==> src/rtl/aes_axis_ingress_if.sv <==
// Stream-side and controller-side bundle for aes_axis_ingress.
// Latency: none (wires only).
// Backpressure: carries s_axis_tready back to the stream source; the ingress stalls the stream while the controller is busy.
//
// Signal summary:
//   s_axis_tdata/tvalid/tlast : 32-bit command/data stream into the ingress
//   s_axis_tready             : ingress ready for a stream word
//   aes_cmd                   : latched leading command word of the current packet
//   fifo_data/fifo_w_e/addr   : one-cycle block write into the controller's input RAM
//   blk_cnt                   : full blocks stored for the current packet
//   start_o / done_i          : controller start pulse / completion pulse
//   overflow_o                : sticky, blocks were dropped in the current packet
interface aes_axis_ingress_if #(
   parameter int FIFO_ADDR_WIDTH = 9,
   parameter int FIFO_DATA_WIDTH = 128
);
   logic [31:0]                s_axis_tdata;
   logic                       s_axis_tvalid;
   logic                       s_axis_tready;
   logic                       s_axis_tlast;
   logic [0:31]                aes_cmd;
   logic [0:FIFO_DATA_WIDTH-1] fifo_data;
   logic                       fifo_w_e;
   logic [FIFO_ADDR_WIDTH-1:0] fifo_addr;
   logic [FIFO_ADDR_WIDTH-1:0] blk_cnt;
   logic                       start_o;
   logic                       done_i;
   logic                       overflow_o;

   // Ingress side.
   modport slave (
      input  s_axis_tdata, s_axis_tvalid, s_axis_tlast, done_i,
      output s_axis_tready, aes_cmd, fifo_data, fifo_w_e, fifo_addr,
             blk_cnt, start_o, overflow_o
   );

   // Stream source / controller side.
   modport master (
      output s_axis_tdata, s_axis_tvalid, s_axis_tlast, done_i,
      input  s_axis_tready, aes_cmd, fifo_data, fifo_w_e, fifo_addr,
             blk_cnt, start_o, overflow_o
   );
endinterface

==> src/rtl/aes_axis_ingress.sv <==
// Packs an AXI-Stream command packet (cmd word + 4-word blocks) into 128-bit RAM writes, then starts the AES controller.
// Latency: block write registered one cycle after its 4th word; start_o two cycles after the tlast handshake.
// Backpressure: tready drops from the cycle after tlast until the cycle after done_i is sampled in BUSY.
//
// Ports:
//   clk   : rising-edge clock
//   reset : asynchronous, active-low
//   bus   : aes_axis_ingress_if.slave (stream in, RAM write port, controller start/done, status)
//
// Block layout: fifo_data is declared [0:127]; word k of a block lands on
// bits [32k : 32k+31], so the first stream word is the most significant.
module aes_axis_ingress #(
   parameter int FIFO_ADDR_WIDTH = 9,
   parameter int FIFO_DATA_WIDTH = 128   // only 4 x 32 is supported
) (
   input  logic              clk,
   input  logic              reset,
   aes_axis_ingress_if.slave bus
);

   typedef enum logic [1:0] {
      ST_IDLE    = 2'd0,
      ST_COLLECT = 2'd1,
      ST_LAUNCH  = 2'd2,
      ST_BUSY    = 2'd3
   } state_t;

   // Highest storable block count: the RAM holds 2^W - 1 blocks.
   localparam logic [FIFO_ADDR_WIDTH-1:0] BLK_MAX = '1;

   state_t                     r_state;
   state_t                     w_state_nxt;
   logic                       r_tready;
   logic                       w_tready_nxt;
   logic                       r_start;

   logic [0:31]                r_cmd;
   logic [0:95]                r_acc;      // words 0..2 of the block in progress
   logic [1:0]                 r_idx;      // word index inside the block
   logic [0:FIFO_DATA_WIDTH-1] r_data;
   logic                       r_we;
   logic [FIFO_ADDR_WIDTH-1:0] r_addr;
   logic [FIFO_ADDR_WIDTH-1:0] r_blk_cnt;
   logic                       r_ovf;

   logic                       w_acc;
   logic                       w_room;
   logic [6:0]                 w_slot;

   assign w_acc  = bus.s_axis_tvalid & r_tready;
   assign w_room = (r_blk_cnt != BLK_MAX);
   assign w_slot = {r_idx, 5'd0};

   // ------------------------------------------------------------------
   // FSM: state register
   // ------------------------------------------------------------------
   always_ff @(posedge clk or negedge reset) begin
      if (!reset) begin
         r_state  <= ST_IDLE;
         r_tready <= 1'b0;
         r_start  <= 1'b0;
      end else begin
         r_state  <= w_state_nxt;
         // tready is registered so it is 0 during reset and only rises on
         // the first edge after release.
         r_tready <= w_tready_nxt;
         // The LAUNCH cycle produces a one-cycle start in the first BUSY cycle.
         r_start  <= (r_state == ST_LAUNCH);
      end
   end

   // ------------------------------------------------------------------
   // FSM: next state
   // ------------------------------------------------------------------
   always_comb begin
      w_state_nxt = r_state;
      case (r_state)
         ST_IDLE: begin
            if (w_acc) begin
               w_state_nxt = bus.s_axis_tlast ? ST_LAUNCH : ST_COLLECT;
            end
         end
         ST_COLLECT: begin
            if (w_acc && bus.s_axis_tlast) begin
               w_state_nxt = ST_LAUNCH;
            end
         end
         ST_LAUNCH: begin
            w_state_nxt = ST_BUSY;
         end
         ST_BUSY: begin
            // A done coinciding with our own start pulse belongs to no job
            // of ours, so it is not taken.
            if (bus.done_i && !r_start) begin
               w_state_nxt = ST_IDLE;
            end
         end
         default: begin
            w_state_nxt = ST_IDLE;
         end
      endcase
      w_tready_nxt = (w_state_nxt == ST_IDLE) || (w_state_nxt == ST_COLLECT);
   end

   // ------------------------------------------------------------------
   // Datapath: command latch, block assembly, RAM write port
   // ------------------------------------------------------------------
   always_ff @(posedge clk or negedge reset) begin
      if (!reset) begin
         r_cmd     <= '0;
         r_acc     <= '0;
         r_idx     <= 2'd0;
         r_data    <= '0;
         r_we      <= 1'b0;
         r_addr    <= '0;
         r_blk_cnt <= '0;
         r_ovf     <= 1'b0;
      end else begin
         r_we <= 1'b0;
         if (w_acc && (r_state == ST_IDLE)) begin
            r_cmd     <= bus.s_axis_tdata;
            r_blk_cnt <= '0;
            r_idx     <= 2'd0;
            r_addr    <= '0;
            r_ovf     <= 1'b0;
         end else if (w_acc && (r_state == ST_COLLECT)) begin
            if (r_idx == 2'd3) begin
               r_idx <= 2'd0;
               if (w_room) begin
                  r_we      <= 1'b1;
                  r_addr    <= r_blk_cnt;
                  r_data    <= {r_acc, bus.s_axis_tdata};
                  r_blk_cnt <= r_blk_cnt + 1'b1;
               end else begin
                  // RAM full: the block is dropped and the packet is flagged.
                  r_ovf <= 1'b1;
               end
            end else begin
               r_acc[w_slot +: 32] <= bus.s_axis_tdata;
               r_idx               <= r_idx + 2'd1;
            end
         end
         // A partial block at tlast simply stays in r_acc and is forgotten
         // when the next command word resets the index.
      end
   end

   assign bus.s_axis_tready = r_tready;
   assign bus.aes_cmd       = r_cmd;
   assign bus.fifo_data     = r_data;
   assign bus.fifo_w_e      = r_we;
   assign bus.fifo_addr     = r_addr;
   assign bus.blk_cnt       = r_blk_cnt;
   assign bus.start_o       = r_start;
   assign bus.overflow_o    = r_ovf;

endmodule
==> src/flat_wrapper.sv <==
// flat-port wrapper written by rule: the top's interface ports become plain ports
module aes_axis_ingress_flat 
#(
   parameter int FIFO_ADDR_WIDTH = 9,
   parameter int FIFO_DATA_WIDTH = 128                              
)
  (clk, reset, bus_s_axis_tdata, bus_s_axis_tvalid, bus_s_axis_tlast, bus_done_i, bus_s_axis_tready, bus_aes_cmd, bus_fifo_data, bus_fifo_w_e, bus_fifo_addr, bus_blk_cnt, bus_start_o, bus_overflow_o);
  aes_axis_ingress_if #(.FIFO_ADDR_WIDTH(FIFO_ADDR_WIDTH), .FIFO_DATA_WIDTH(FIFO_DATA_WIDTH)) bus_i ();
  input  logic clk;
  input  logic reset;
  input wire logic [$bits(bus_i.s_axis_tdata)-1:0] bus_s_axis_tdata;
  input wire logic [$bits(bus_i.s_axis_tvalid)-1:0] bus_s_axis_tvalid;
  input wire logic [$bits(bus_i.s_axis_tlast)-1:0] bus_s_axis_tlast;
  input wire logic [$bits(bus_i.done_i)-1:0] bus_done_i;
  output wire logic [$bits(bus_i.s_axis_tready)-1:0] bus_s_axis_tready;
  output wire logic [$bits(bus_i.aes_cmd)-1:0] bus_aes_cmd;
  output wire logic [$bits(bus_i.fifo_data)-1:0] bus_fifo_data;
  output wire logic [$bits(bus_i.fifo_w_e)-1:0] bus_fifo_w_e;
  output wire logic [$bits(bus_i.fifo_addr)-1:0] bus_fifo_addr;
  output wire logic [$bits(bus_i.blk_cnt)-1:0] bus_blk_cnt;
  output wire logic [$bits(bus_i.start_o)-1:0] bus_start_o;
  output wire logic [$bits(bus_i.overflow_o)-1:0] bus_overflow_o;
  assign bus_i.s_axis_tdata = bus_s_axis_tdata;
  assign bus_i.s_axis_tvalid = bus_s_axis_tvalid;
  assign bus_i.s_axis_tlast = bus_s_axis_tlast;
  assign bus_i.done_i = bus_done_i;
  assign bus_s_axis_tready = bus_i.s_axis_tready;
  assign bus_aes_cmd = bus_i.aes_cmd;
  assign bus_fifo_data = bus_i.fifo_data;
  assign bus_fifo_w_e = bus_i.fifo_w_e;
  assign bus_fifo_addr = bus_i.fifo_addr;
  assign bus_blk_cnt = bus_i.blk_cnt;
  assign bus_start_o = bus_i.start_o;
  assign bus_overflow_o = bus_i.overflow_o;
  aes_axis_ingress #(.FIFO_ADDR_WIDTH(FIFO_ADDR_WIDTH), .FIFO_DATA_WIDTH(FIFO_DATA_WIDTH)) u_core (.clk(clk), .reset(reset), .bus(bus_i));
endmodule
==> config.mk <==
export PLATFORM = ihp-sg13g2
export DESIGN_NAME = aes_axis_ingress_flat
export DESIGN_NICKNAME = d
export VERILOG_FILES = /design/src/rtl/aes_axis_ingress_if.sv /design/src/rtl/aes_axis_ingress.sv /design/src/flat_wrapper.sv
export SDC_FILE = /design/constraint.sdc
export NUM_CORES = 1
export LEC_CHECK = 0
export ABC_AREA = 1
export BUFFER_PORTS_ARGS = -buffer_cell sg13g2_buf_2
export CORE_AREA = 25 25 238 241
export DETAILED_ROUTE_END_ITERATION = 7
export DIE_AREA = 0 0 263 266
export GPL_TIMING_DRIVEN = 0
export PLACE_DENSITY = 0.75
export SLEW_MARGIN = 20
export SYNTH_ARGS = -nofsm -noshare
export SYNTH_HDL_FRONTEND = slang
export SYNTH_SLANG_ARGS = --single-unit
export TNS_END_PERCENT = 100
==> constraint.sdc <==
create_clock -name clk -period 1.1 [get_ports clk]
set_input_delay 0.165 -clock clk [delete_from_list [all_inputs] [get_ports clk]]
set_output_delay 0.165 -clock clk [all_outputs]
set_load 0.03 [all_outputs]
==> metrics list, run 1 <==
* Status: finished with violations
- The final reports fail on setup timing.
- CORE AREA: about 0.045 mm2
* Number of buffers on the longest clock path: 3
- Combined area of all synthesized cells: 0.0214 mm2
- Remaining max-slew budget at the tightest pin: 89.4%
* Part of the cycle the worst path needs: 134%
* Max stage delay on crit path: 0.19 ns
* Number of buffers added by the clock tree synthesis step: between 40 and 50
- In this run the static leakage power is 1230 nW.
* Area fraction in compound gates after synthesis: between 10 and 15%
- Once detailed placement completed, the half-perimeter wirelength came to ~40000 um.
- Proportion of total power due to net switching: between 20% and 30%
- Final setup TNS: -57.91 ns
- Delay-heaviest family, CP: simple AND/OR/NAND/NOR gates
- Max-slew violation total from the final report: 0
* Maximum net fanout on the critical path: 5
- Number of iterations in the first detailed-routing pass: 5
- Global routing used roughly a tenth of the available tracks.
* Hold Path Class: input pin to register
- After synthesis, the largest family of logic cells by area is simple AND/OR/NAND/NOR gates.
- Count of state elements after synthesis: 282
* Proportion of layout cells with a drive suffix above 1: 39.2%
- Count of different cell masters after synthesis: 20
- Final ANT Viol Nets: 0
- Counting I/O delays and the setup requirement, the final critical path takes between 1 and 1.5 ns.
- Die area: around 0.070 mm2
* Latest clock arrival within the worst-skew pair: between 0.3 and 0.4 ns
- Summing the areas of all and, or, nand and nor instances in the mapped netlist gives roughly 14% of the synthesized area.
- The worst setup path is launched from a register.
- Antenna violations before repair: 0
* Number of placement rows: 56
- The initial utilization of the core area, before any placement, comes to a little under half.
- The number of antenna diodes in the final layout is 0.
* Combined area of the multi-input logic cells: approximately 0.0056 mm2
* Post-synthesis xor/xnor area fraction: 0%
- Synthesis-to-finish area growth: 41.2%
* Proportion of power drawn by combinational gates: 26.6%
- Most prevalent standard cell on the critical path: sg13g2_nand2_2
- Critical path class: register to register
- Wire length of the first global-routing pass: a little under 80000 um
- Dividing the detail-routed via count by the number of cells gives just under 6.
* Total power per unit cell area: roughly 1400 mW/mm2
* Clock group share of total power: between 20% and 30%
- Of the synthesized area, sequential elements account for between 60 and 70%.
- From bottom edge to top edge, the die measures 266 um.
- During I/O placement, the number of pins put on the boundary was roughly 220.
- Residual overflow from global routing: 0
- Setup slack on the critical path of the routed design comes to -0.369 ns.
- Across the placement rows, the number of tap cells is 0.
- The cell count after synthesis came out at between 1000 and 1500.
- Setup violations remaining at the end of the flow were counted as between 200 and 250.
* Detailed-route wire length: around 54000 um
- Buffer cell driving the clock tree root: sg13g2_buf_8
- Walking the worst path, the cells encountered are nand2_2 > nor3_2 > nand3_1 > nor2b_2 > nand3_1 > nand2_2 > buf_8 > buf_16 > buf_1 > buf_16 > buf_8 > nand2_2 > o21ai_1.
- Slew at the pin with the worst max-slew slack: 0.265 ns
- Number of nets in the layout: around 1600
- Internal power consumption: 30.7 mW
* Critical Path Sink Type: register
- Between clock sinks in the finished design, the worst skew comes to approximately 0.014 ns.
- Die extent in x: ~260 um
- Number of clock sinks: approximately 280
- Data on the critical path is required at its endpoint by 1.26 ns.
* Data arrival time of the critical path: between 1.5 and 2 ns
* Pins over their fanout limit: 0
- Based on the critical path, the design can be clocked at up to 0.681 GHz.
- For this run, design rule violations remaining after detail routing come to 0.
* Pin count of the biggest net entering global routing: 9
- Number of hold buffers added after cts: 0
- Iteration-0 DRC Markers: approximately 580
- Buffers and inverters on the worst path: 5
- Via count of the first global-routing pass: between 9000 and 10000
* Final hold vios: 0
- For this run, the number of Yosys warnings is 1.
* Synth Net Count: around 1100
- The count of buffers added on input and output ports is between 200 and 250.
- Clock H-tree levels: 3
- Register Area: 0.0138 mm2
- Worst-path cell with the longest stage delay: sg13g2_dfrbpq_2
- TritonCTS clock tree: done
- Max-cap viol count: 0
* Switching power of the nets: around 11 mW
- Routability-driven placement finished with a final weighted congestion of 0.556.
- Post-CTS clock slew at the launch and capture registers of the worst setup and hold paths: 0.03 ns
- Of the post-synthesis cell area, the part taken by muxes is 0%.
- Across the VDD grid, the largest voltage drop is 16500 uV.
* Mean cell area of the mapped netlist: ~20 um2
- Sequential fraction of design power: about 52%
* Setup repair after global routing missed its margin: yes
* Total number of vias: around 9400
- Filler cell count: around 1900
- Hold is met by about 0.11 ns.
- WL/cell: about 34 um
[worst reg2reg max path, stage by stage (launching register included)]
cell and delay (ns):
sg13g2_dfrbpq_2 0.19, sg13g2_nand2_2 0.07, sg13g2_nor3_2 0.09, sg13g2_nand3_1 0.13
sg13g2_nor2b_2 0.07, sg13g2_nand3_1 0.12, sg13g2_nand2_2 0.07, sg13g2_buf_8 0.10
sg13g2_buf_16 0.08, sg13g2_buf_1 0.10, sg13g2_buf_16 0.09, sg13g2_buf_8 0.07
sg13g2_nand2_2 0.05, sg13g2_o21ai_1 0.07
[path summary, 6_finish.rpt]
kind | startpoint | endpoint | slack (ns) | cells past startpoint
setup / recovery | u_core.bus.blk_cnt[1] | u_core.bus.blk_cnt[6] | -0.37 | 13
hold / removal | bus_s_axis_tlast | u_core.r_state[1] | 0.11 | 3
setup reg to reg | u_core.bus.blk_cnt[1] | u_core.bus.blk_cnt[6] | -0.37 | 13
hold reg to reg | u_core.r_acc[86] | u_core.r_acc[86] | 0.28 | 2
max in group asynchronous | reset | u_core.bus.fifo_data[58] | 0.07 | 5
min in group asynchronous | reset | u_core.r_acc[69] | 0.42 | 3
[cell usage in the layout (no fill, tap or decap), types with 3 or more instances in the layout]
master	count
sg13g2_dfrbpq_1	277
sg13g2_o21ai_1	264
sg13g2_buf_2	243
sg13g2_nand2_2	164
sg13g2_inv_1	142
sg13g2_nand2_1	128
sg13g2_buf_16	124
sg13g2_buf_1	106
sg13g2_buf_8	52
sg13g2_nand3_1	21
sg13g2_buf_4	10
sg13g2_nor2_2	7
sg13g2_nand2b_1	7
sg13g2_a21oi_1	5
sg13g2_dfrbpq_2	5
sg13g2_nor2_1	4
sg13g2_a21oi_2	3
sg13g2_inv_4	3
sg13g2_inv_2	3
[layer usage]
layer	GRT usage (%)	wire length, um	share of wire (%)	vias up
Metal1	-	-	-	4682
Metal2	25.1	29100	54	4499
Metal5	0	0	0	-
Metal3	15.7	23900	44	197
Metal4	0.225	1260	2.3	2
[metrics by stage]
step	util, %	area (um2)	std cells	total power [mW]	setup WS, ns
global route	67.3	30200	1573	43.6	-0.461
floorplan	-	21500	1100	27.2	-0.166
CTS	65.8	29500	1581	41.7	-0.341
finish	67.3	30200	1573	42.0	-0.369
global placement	52.2	23400	1318	30.9	-2.82
detailed placement	54.0	24300	1431	31.3	-1.31
[cell usage after synthesis (all sizes together)]
library cell	n	share of area, %
dfrbpq	282	64
a21oi	8	0.34
nand2	292	12
nand4	1	0.051
inv	148	3.8
o21ai	264	11
buf	62	6.2
nor2	11	0.42
nand3	21	0.89
nor3	1	0.076
nand2b	7	0.30
nand3b	1	0.059
nor2b	2	0.10
[cell families (layout without fill, tap and decap cells)]
group,Yosys count,count (layout)
simple gates,336,336
buf+inv,210,683
compound gates,272,272
flops,282,282
[repair_timing]
action,CTS,global route
pin swaps,14,28
setup buffers,105,32
setup endpoints to repair,308,324
resized for setup,300,73
[power by group through the flow]
stage | clock network (mW) | logic (mW) | registers, mW
after floorplan | 0 | 3.39 | 23.8
after global routing | 9.49 | 12.1 | 22.0
after CTS | 9.09 | 11.0 | 21.7
after global placement | 0 | 9.16 | 21.7
final | 9.11 | 11.2 | 21.7
after detailed placement | 0 | 9.57 | 21.7
[layout make-up]
cell class                      instances  share of cell area [%]
Buffer                                 58                    6.55
Clock buffer                           50                    6.85
Inverter                              148                    2.74
Multi-Input combinational cell        608                    18.6
Sequential cell                       282                    45.7
Timing Repair Buffer                  427                    19.6
[state kept, by name, indices dropped and copies added (netlist names)]
signal,flops
u_core.bus.fifo_data,128
u_core.r_acc,96
u_core.bus.aes_cmd,32
u_core.bus.blk_cnt,9
u_core.bus.fifo_addr,9
u_core.r_idx,2
u_core.r_state,2
u_core.bus.fifo_w_e,1
u_core.bus.overflow_o,1
u_core.bus.s_axis_tready,1
u_core.bus.start_o,1
Note: power is estimated with default switching activity, not from simulation.
==> inputs of run 2 (changes only) <==
--- a/config.mk
+++ b/config.mk
@@ -7,11 +7,13 @@
 export LEC_CHECK = 0
 export ABC_AREA = 1
 export BUFFER_PORTS_ARGS = -buffer_cell sg13g2_buf_2
-export CORE_AREA = 25 25 238 241
+export CELL_PAD_IN_SITES_DETAIL_PLACEMENT = 1
+export CELL_PAD_IN_SITES_GLOBAL_PLACEMENT = 2
+export CORE_AREA = 25 25 264 267
 export DETAILED_ROUTE_END_ITERATION = 7
-export DIE_AREA = 0 0 263 266
+export DIE_AREA = 0 0 289 292
 export GPL_TIMING_DRIVEN = 0
-export PLACE_DENSITY = 0.75
+export PLACE_DENSITY = 0.81
 export SLEW_MARGIN = 20
 export SYNTH_ARGS = -nofsm -noshare
 export SYNTH_HDL_FRONTEND = slang
==> constraint.sdc (replaced) <==
create_clock -name clk -period 1.44 [get_ports clk]
set_input_delay 0.216 -clock clk [delete_from_list [all_inputs] [get_ports clk]]
set_output_delay 0.216 -clock clk [all_outputs]
set_load 0.03 [all_outputs]
==> run 2 against run 1 <==
The flow still finishes with violations (setup timing). Register-to-register slack improved by 0.30 ns. Cell count grew 0.13%. Maximum frequency shrank 2.4%. Global-route usage decreased by 1.5 points. Via count shrank 2.0%. Design area down 4.7%. Clock-buffer cell count did not move. Sequential power fell by 24%. Die area up 21%. Total power shrank 25%. Non-clock buffer count up 2. Critical path type unchanged. Critical endpoint is now u_core.bus.fifo_data[100].
==> metrics list, run 2 (synthesis gave the netlist of run 1 again) <==
* TritonCTS clock tree: done
* Count of unresolved DRC violations after routing: 0
- The tree is rooted in a sg13g2_buf_8.
- Dividing the detail-routed wire length by the instance count gives ~36 um.
- The total overflow left after global routing is 0.
- Number of placement rows: 63
- The routed design has 56700 um of wire.
- The multi-input combinational cells in the finished layout cover a total of approximately 0.0055 mm2.
- Of the total power, combinational logic draws between 20% and 30%.
- Register Area: 0.0138 mm2
- Walking the worst path, the cells encountered are nand2_2 > nor3_2 > nand3_1 > nor2b_2 > nand3_1 > nand2_2 > buf_8 > buf_16 > buf_2 > buf_16 > buf_16 > buf_16 > nand2_2 > o21ai_1.
- Number of buffers on the longest clock path: 3
- The flow ran to the end, but the final reports show violations.
* Iteration-0 DRC Markers: 358
- Internal power consumption: 23.0 mW
- Maximum net fanout on the critical path: 8
* Tapcell Cnt: 0
- Net switching is between 20% and 30% of the power.
* Number of buffers added by the clock tree synthesis step: 45
- The critical path runs through a total of 14 cells.
* Via count of the first global-routing pass: 9898
* Critical Path Sink Type: register
* Slack of the worst reg-to-reg path: -0.06 ns
- In this design, the critical path's most frequently occurring cell is sg13g2_buf_16.
* Commonest cells after routing, fill and taps aside: 277 x sg13g2_dfrbpq_1, 264 x sg13g2_o21ai_1, 252 x sg13g2_buf_2
* Die extent in x: between 200 and 300 um
- From synthesis to final layout, the design area changed by 34.5%.
- In the final layout, the share of cells above drive strength 1 is between 30 and 40%.
- Port buffering added approximately 220 buffers.
- Entering global routing, the biggest net connects 9 pins.
* Reg-to-reg startpoint: u_core.bus.blk_cnt[1]
- The number of buffers and inverters on the critical path is 6.
* Antenna diodes: 0
- The completed layout was analyzed and its total power is 31.5 mW.
- In this run, placement finished with an instance count of 1431.
- Final standard cell count with taps included and fillers excluded: around 1600
- Remaining max-slew budget at the tightest pin: ~90%
- Buffers inserted to repair hold after CTS numbered 0.
- Wire length of the first global-routing pass: 80900 um
- End of the worst register-to-register path: u_core.bus.fifo_data[100]
* Number of clock sinks: about 280
- The worst setup path is launched from a register.
- Launching instance or port of the critical path: u_core.bus.blk_cnt[1]
- The worst path uses 104% of the clock period.
- Ports placed on the boundary: around 220
* Post-route worst setup slack: -0.0646 ns
- Clock skew on the completed layout was measured at between 0.01 and 0.015 ns.
* Setup violators final: 70
- Starting density of the core: a little under two fifths
- The worst register-to-register path has a depth of 14.
- Summed over all nets, the half-perimeter wirelength after detailed placement is 42500 um.
- Clock group share of total power: 22.2%
* CORE AREA: roughly 0.057 mm2
- Slew at the pin with the worst max-slew slack: ~0.26 ns
- Antenna violations before repair: 0
- CP required: around 1.6 ns
- The final-report max-slew violation count is 0.
* Critical path class: register to register
* Setup repair after global routing missed its margin: yes
- Measured on the finished design, the core utilization comes to 50.7%.
- Gpl congestion: about 0.54
- The largest individual stage delay along the critical path comes from the cell sg13g2_dfrbpq_2.
- Hold is met by 0.150 ns.
- From bottom edge to top edge, the die measures 292 um.
- In this design, the stage delay of the slowest critical-path cell is about 0.21 ns.
* Total routing resource utilization after global routing: 8.48%
- Data on the critical path arrives at its endpoint at 1.68 ns.
* Post-CTS clock slew at the launch and capture registers of the worst setup and hold paths: around 0.030 ns
* Delay-heaviest family, CP: simple AND/OR/NAND/NOR gates
- Summed over all nets, the switching power comes to 8.53 mW.
- Number of flip-flops under the largest register name: roughly 130
- The number of max-fanout violations in the final report came to 0.
- Period minus WS final: about 1.5 ns
- Most common cell after layout, fill and taps aside: sg13g2_dfrbpq_1
* Total power per unit cell area: between 1000 and 1500 mW/mm2
* Via count normalized by instance count: just under 6
* Final ANT Viol Nets: 0
- The critical path ends at u_core.bus.fifo_data[100].
* Filler cell count: about 3600
* Total leakage power: 1850 nW
- Fmax: about 0.66 GHz
- Max-cap violations in this run came to 0.
* Number of iterations in the first detailed-routing pass: 4
- The tightest min-delay check is of the input pin to register type.
* Total number of vias: between 9000 and 10000
* Failing checks: setup timing
- The clock tree synthesis step divided the H-tree into 3 levels.
- Across the VDD grid, the largest voltage drop is around 21000 uV.
- Sequential fraction of design power: a little over half
* Latest clock arrival within the worst-skew pair: 0.31 ns
* Number of nets in the layout: 1609
- Final hold vios: 0
* Die area: 0.0844 mm2
[run 2: cell count changes in the layout (fill, tap and decap cells not counted), moves of 2 or more]
cell            previous run  this run
sg13g2_buf_1             106       131
sg13g2_nor2_1              4         6
sg13g2_buf_2             243       252
sg13g2_nand2_2           164       136
sg13g2_inv_4               3         1
sg13g2_buf_16            124        93
sg13g2_buf_8              52        34
sg13g2_buf_4              10        27
sg13g2_nand2_1           128       156
sg13g2_nor2_2              7         5
[run 2: worst min-delay path, cell delays in order]
cell and delay, ns:
sg13g2_buf_2 0.06, sg13g2_inv_1 0.05, sg13g2_o21ai_1 0.09
[run 2: worst min path at each step]
stage,from,end,slack (ns),depth (start not counted)
floorplan,u_core.r_state[0],u_core.bus.start_o,0.24,1
CTS,bus_s_axis_tlast,u_core.r_state[1],0.11,3
detailed placement,u_core.r_state[0],u_core.bus.start_o,0.26,1
global route,bus_s_axis_tlast,u_core.r_state[1],0.12,3
global placement,u_core.r_state[0],u_core.bus.start_o,0.26,1
finish,bus_s_axis_tlast,u_core.r_state[1],0.15,3
[run 2: stage by stage]
stage | area (um2) | TNS, ns | setup WS [ns]
after global placement | 23400 | -691.78 | -2.62
final | 28800 | -1.69 | -0.0646
after global routing | 28800 | -16.71 | -0.190
after floorplan | 21400 | 0 | 0.102
after CTS | 27400 | -0.123 | -0.0198
after detailed placement | 24200 | -142.58 | -1.06
[run 2: timing repair]
item / CTS / global route
gates resized for setup: 127 / 105
hold endpoints to repair: 0 / 0
setup buffers: 53 / 61
pin swaps: 7 / 22
endpoints found under the setup margin: 259 / 262
[run 2: cell type report]
cell class | instances | area share, %
plain buffers | 62 | 5.17
clock buffers | 50 | 7.19
inverters | 148 | 2.88
multi-input cells | 608 | 19.1
flip-flops and latches | 282 | 48.0
repair buffers | 425 | 17.7
[run 2: routing by layer]
layer	wire (um)	share of wire (%)	up-vias	track usage, %
Metal1	-	-	4677	-
Metal2	30700	54	4441	20.7
Metal3	25300	45	76	13.9
Metal4	651	1.1	0	0.0152
Metal5	0	0	-	0
[run 2: power by group through the flow]
stage	Combinational [mW]	Sequential, mW	Clock [mW]
3_5_place_dp	7.42	16.6	0
2_1_floorplan	2.58	18.2	0
3_3_place_gp	7.12	16.6	0
6_report	8.00	16.5	6.99
4_1_cts	7.70	16.5	7.01
5_1_grt	8.78	16.8	7.32
==> inputs of run 3 (changes only) <==
--- a/config.mk
+++ b/config.mk
@@ -5,15 +5,14 @@
 export SDC_FILE = /design/constraint.sdc
 export NUM_CORES = 1
 export LEC_CHECK = 0
-export ABC_AREA = 1
 export BUFFER_PORTS_ARGS = -buffer_cell sg13g2_buf_2
 export CELL_PAD_IN_SITES_DETAIL_PLACEMENT = 1
 export CELL_PAD_IN_SITES_GLOBAL_PLACEMENT = 2
-export CORE_AREA = 25 25 264 267
+export CORE_AREA = 25 25 247 250
 export DETAILED_ROUTE_END_ITERATION = 7
-export DIE_AREA = 0 0 289 292
+export DIE_AREA = 0 0 272 275
 export GPL_TIMING_DRIVEN = 0
-export PLACE_DENSITY = 0.81
+export PLACE_DENSITY = 0.82
 export SLEW_MARGIN = 20
 export SYNTH_ARGS = -nofsm -noshare
 export SYNTH_HDL_FRONTEND = slang
==> run 3 against run 2 <==
The run now ends clean. Cell count decreased by 34%. Critical path depth decreased by 4. Clock skew decreased by 0.0052 ns. Critical endpoint is now u_core.bus.blk_cnt[5]. Sequential cell count unchanged. First-iteration DRC count decreased by 21%. Non-clock buffer count decreased by 118. Synthesized cell count decreased by 39%. Global-route usage decreased by 0.85 points. Sequential power decreased by 5%. Wire length decreased by 22%. Sequential share of layout area increased by 5.8 points. Worst hold slack got worse by 0.023 ns.
==> metrics list, run 3 <==
- Status: complete, no violations
- Number of iterations in the first detailed-routing pass: 4
- Proportion of layout cells with a drive suffix above 1: between 30% and 40%
- Count of unresolved DRC violations after routing: 0
* Synthesis-to-finish area growth: 25.9%
- Total routing resource utilization after global routing: under 10%
* Residual overflow from global routing: 0
- Number of buffers on the longest clock path: 3
- Library cell occupying the most area in the post-synthesis netlist: sg13g2_dfrbpq_1
- The number of antenna violations at the first check in global routing was 1.
* Simple logic cell fraction of the synthesized area: about 2.4%
- Share of the core filled with cells: between 50% and 60%
- The critical path contains buffers and inverters numbering 6 combined.
* Die extent in x: 272 um
- Counting every instance in the synthesized netlist gives between 600 and 700.
- After synthesis the cells add up to 0.0204 mm2.
* Max-cap viol count: 0
- Ranked by total cell area, the synthesized netlist is headed by sg13g2_dfrbpq_1 68%, sg13g2_mux2_1 24%, sg13g2_buf_16 2.7%, sg13g2_buf_8 1.6%, sg13g2_nor2b_1 0.62%.
* Worst-path cell with the longest stage delay: sg13g2_dfrbpq_2
* Post-Place Cells: 968
* Clock H-tree levels: 3
- Total number of vias: roughly 6500
- The share of synthesized area in the top cell type comes to 67.6%.
- Final ANT Viol Nets: 0
- HPWL after detailed placement: 34100 um
- Most repeated cell in the gate-level netlist after synthesis: sg13g2_dfrbpq_1
* Via count normalized by instance count: about 6.2
- Post-synthesis xor/xnor area fraction: 0.142%
- The number of max-fanout violations in the final report is 0.
* Slew at the pin with the worst max-slew slack: ~0.26 ns
* Data arrival time of the critical path: ~1.6 ns
* Leading register cell type out of synthesis: sg13g2_dfrbpq_1
- Routability-driven placement finished with a final weighted congestion of ~0.55.
* Synth Net Count: about 700
- Worst-case vdd ir drop: 8070 uV
- Hold timing on the final database bottoms out at a slack of 0.127 ns.
- Power comes to between 20 and 30 mW.
- After synthesis, the most frequently instantiated cells are 282 x sg13g2_dfrbpq_1, 268 x sg13g2_mux2_1, 14 x sg13g2_buf_8, 14 x sg13g2_nor2b_1, 12 x sg13g2_buf_16.
- Part of the cycle the worst path needs: between 90% and 100%
- The worst path meets setup with between 0.06 and 0.07 ns of slack.
- In the layout the commonest cells are 274 x sg13g2_dfrbpq_1, 268 x sg13g2_mux2_1, 231 x sg13g2_buf_2.
- The register with the most flip-flops in the layout has around 130 of them.
* Starting density of the core: around 41%
* Tapcell Cnt: 0
- Iteration-0 DRC Markers: ~280
- In this run the worst hold path is classified as input pin to register.
- Along the worst path, the maximum fanout reaches 7.
- Post-CTS clock slew at the launch and capture registers of the worst setup and hold paths: roughly 0.030 ns
* Via count of the first global-routing pass: 7564
* Delay-heaviest family, CP: buffers and inverters
* Placed inst area: ~0.023 mm2
- The synthesized design contains between 200 and 300 register bits.
* CP required: about 1.6 ns
- Measured against the total synthesized area, the mux share comes to 23.8%.
- For the final routed database, the setup TNS stands at 0 ns.
- Number of buffers added by the clock tree synthesis step: 45
- The later pin in the worst-skew pair is clocked with a latency of between 0.3 and 0.4 ns.
- Antenna diodes: 0
* Vertical die dimension: between 200 and 300 um
- Non-Filler Cell Area, Final: ~0.026 mm2
* Post-Route Skew: 0.00684 ns
- In this run the tool buffered the top-level ports with roughly 220 buffer cells.
* Number of hold buffers added after cts: 0
- Setup violations remaining at the end of the flow were counted as 0.
- For this design the ratio of total power to cell area is between 1000 and 1500 mW/mm2.
* Most common cell after layout, fill and taps aside: sg13g2_dfrbpq_1
- In this run the tightest slew margin relative to its limit is around nine tenths.
- The floorplan step defined a die boundary enclosing 0.0748 mm2.
* Warnings, synthesis: 1
- In this design, the critical path's most frequently occurring cell is sg13g2_buf_1.
- The root buffer cell chosen for the clock tree is sg13g2_buf_8.
- Period minus WS final: between 1 and 1.5 ns
* Setup WS pre-CTS: -0.902 ns
* Number of clock sinks: ~280
- Pin placement for this block handled about 220 I/O pins.
- Number of nets in the layout: approximately 1100
- Mean cell area of the mapped netlist: 30.7 um2
- Number of placement rows: 59
- Fmax: between 0.7 and 0.8 GHz
* WL/cell: roughly 42 um
- Final hold vios: 0
- TritonCTS built the clock tree.
- For this run, the slowest stage of the critical path takes 0.22 ns.
- Nature of the critical path startpoint: register
* Portion of the post-synthesis area used by sequential elements: approximately two thirds
* CORE AREA: about 0.049 mm2
- STA classifies the critical path endpoint as a register.
- Excluding fillers, the count of instances in the completed layout stands at 1046.
- By area, the combinational part of the netlist is dominated by multiplexers.
- Pin count of the biggest net entering global routing: 9
- Total leakage power: between 1500 and 2000 nW
* Max-slew violation total from the final report: 0
- Wire length of the first global-routing pass: approximately 63000 um
- Summing the areas of all compound-gate instances in the mapped netlist gives less than 1% of the synthesized area.
- Critical path class: register to register
- Ordered list of cells on the worst path: nand4_1 > buf_1 > buf_1 > buf_1 > buf_1 > buf_1 > buf_1 > nor4_2 > nand3_1 > mux2_1
* Detailed-route wire length: 44300 um
- Count of different cell masters after synthesis: 28
run 3: changes by cell type in the layout (fill, tap and decap cells not counted), moves of 20 or more:
cell            before  now
sg13g2_buf_1       131   86
sg13g2_buf_16       93   56
sg13g2_buf_2       252  231
sg13g2_buf_4        27    7
sg13g2_inv_1       143    3
sg13g2_mux2_1        0  268
sg13g2_nand2_1     156    3
sg13g2_nand2_2     136    1
sg13g2_o21ai_1     264   10
run 3: layout make-up:
type | count | area, um2
fillers | 2791 | 23600
inverters | 4 | 23.6
repair buffers | 331 | 3170
plain buffers | 38 | 1040
multi-input cells | 341 | 5600
clock buffers | 50 | 2070
flip-flops and latches | 282 | 13800
run 3: metal layers:
layer / wire length (um) / up-vias / global-route usage [%]
Metal5: 0 / - / 0
Metal4: 213 / 0 / 0.0740
Metal1: - / 3358 / -
Metal3: 21700 / 25 / 13.4
Metal2: 22300 / 3130 / 17.3
run 3: timing repair:
action                                  4_1_cts  5_1_grt
pin swaps                                     3        6
endpoints found under the hold margin         0        0
setup buffers                                12       18
resized for setup                            73       12
endpoints found under the setup margin      234      197
run 3: cell families after synthesis:
| group | Yosys count |
|---|---|
| compound gates | 21 |
| simple gates | 50 |
| flops | 282 |
| mux | 268 |
| buf+inv | 43 |
| xor+xnor | 2 |
run 3: worst paths after layout:
check                      cells past startpoint  slack, ns                        to                     from
setup reg to reg                              10       0.06     u_core.bus.blk_cnt[5]    u_core.bus.blk_cnt[0]
min in group asynchronous                      3       0.43          u_core.r_acc[79]                    reset
max in group asynchronous                      5       0.36  u_core.bus.fifo_data[90]                    reset
hold / removal                                 3       0.13         u_core.r_state[1]         bus_s_axis_tlast
setup / recovery                              10       0.06     u_core.bus.blk_cnt[5]    u_core.bus.blk_cnt[0]
hold reg to reg                                2       0.30   u_core.bus.fifo_addr[2]  u_core.bus.fifo_addr[2]
run 3: worst min-delay path, stage by stage:
cell	delay (ns)
sg13g2_buf_2	0.06
sg13g2_nand2_1	0.05
sg13g2_o21ai_1	0.07
run 3: power by group:
part | internal (mW) | switching [mW] | total, mW
clock network | 4.58 | 2.33 | 6.91
logic | 2.85 | 3.09 | 5.94
registers | 14.7 | 0.984 | 15.7
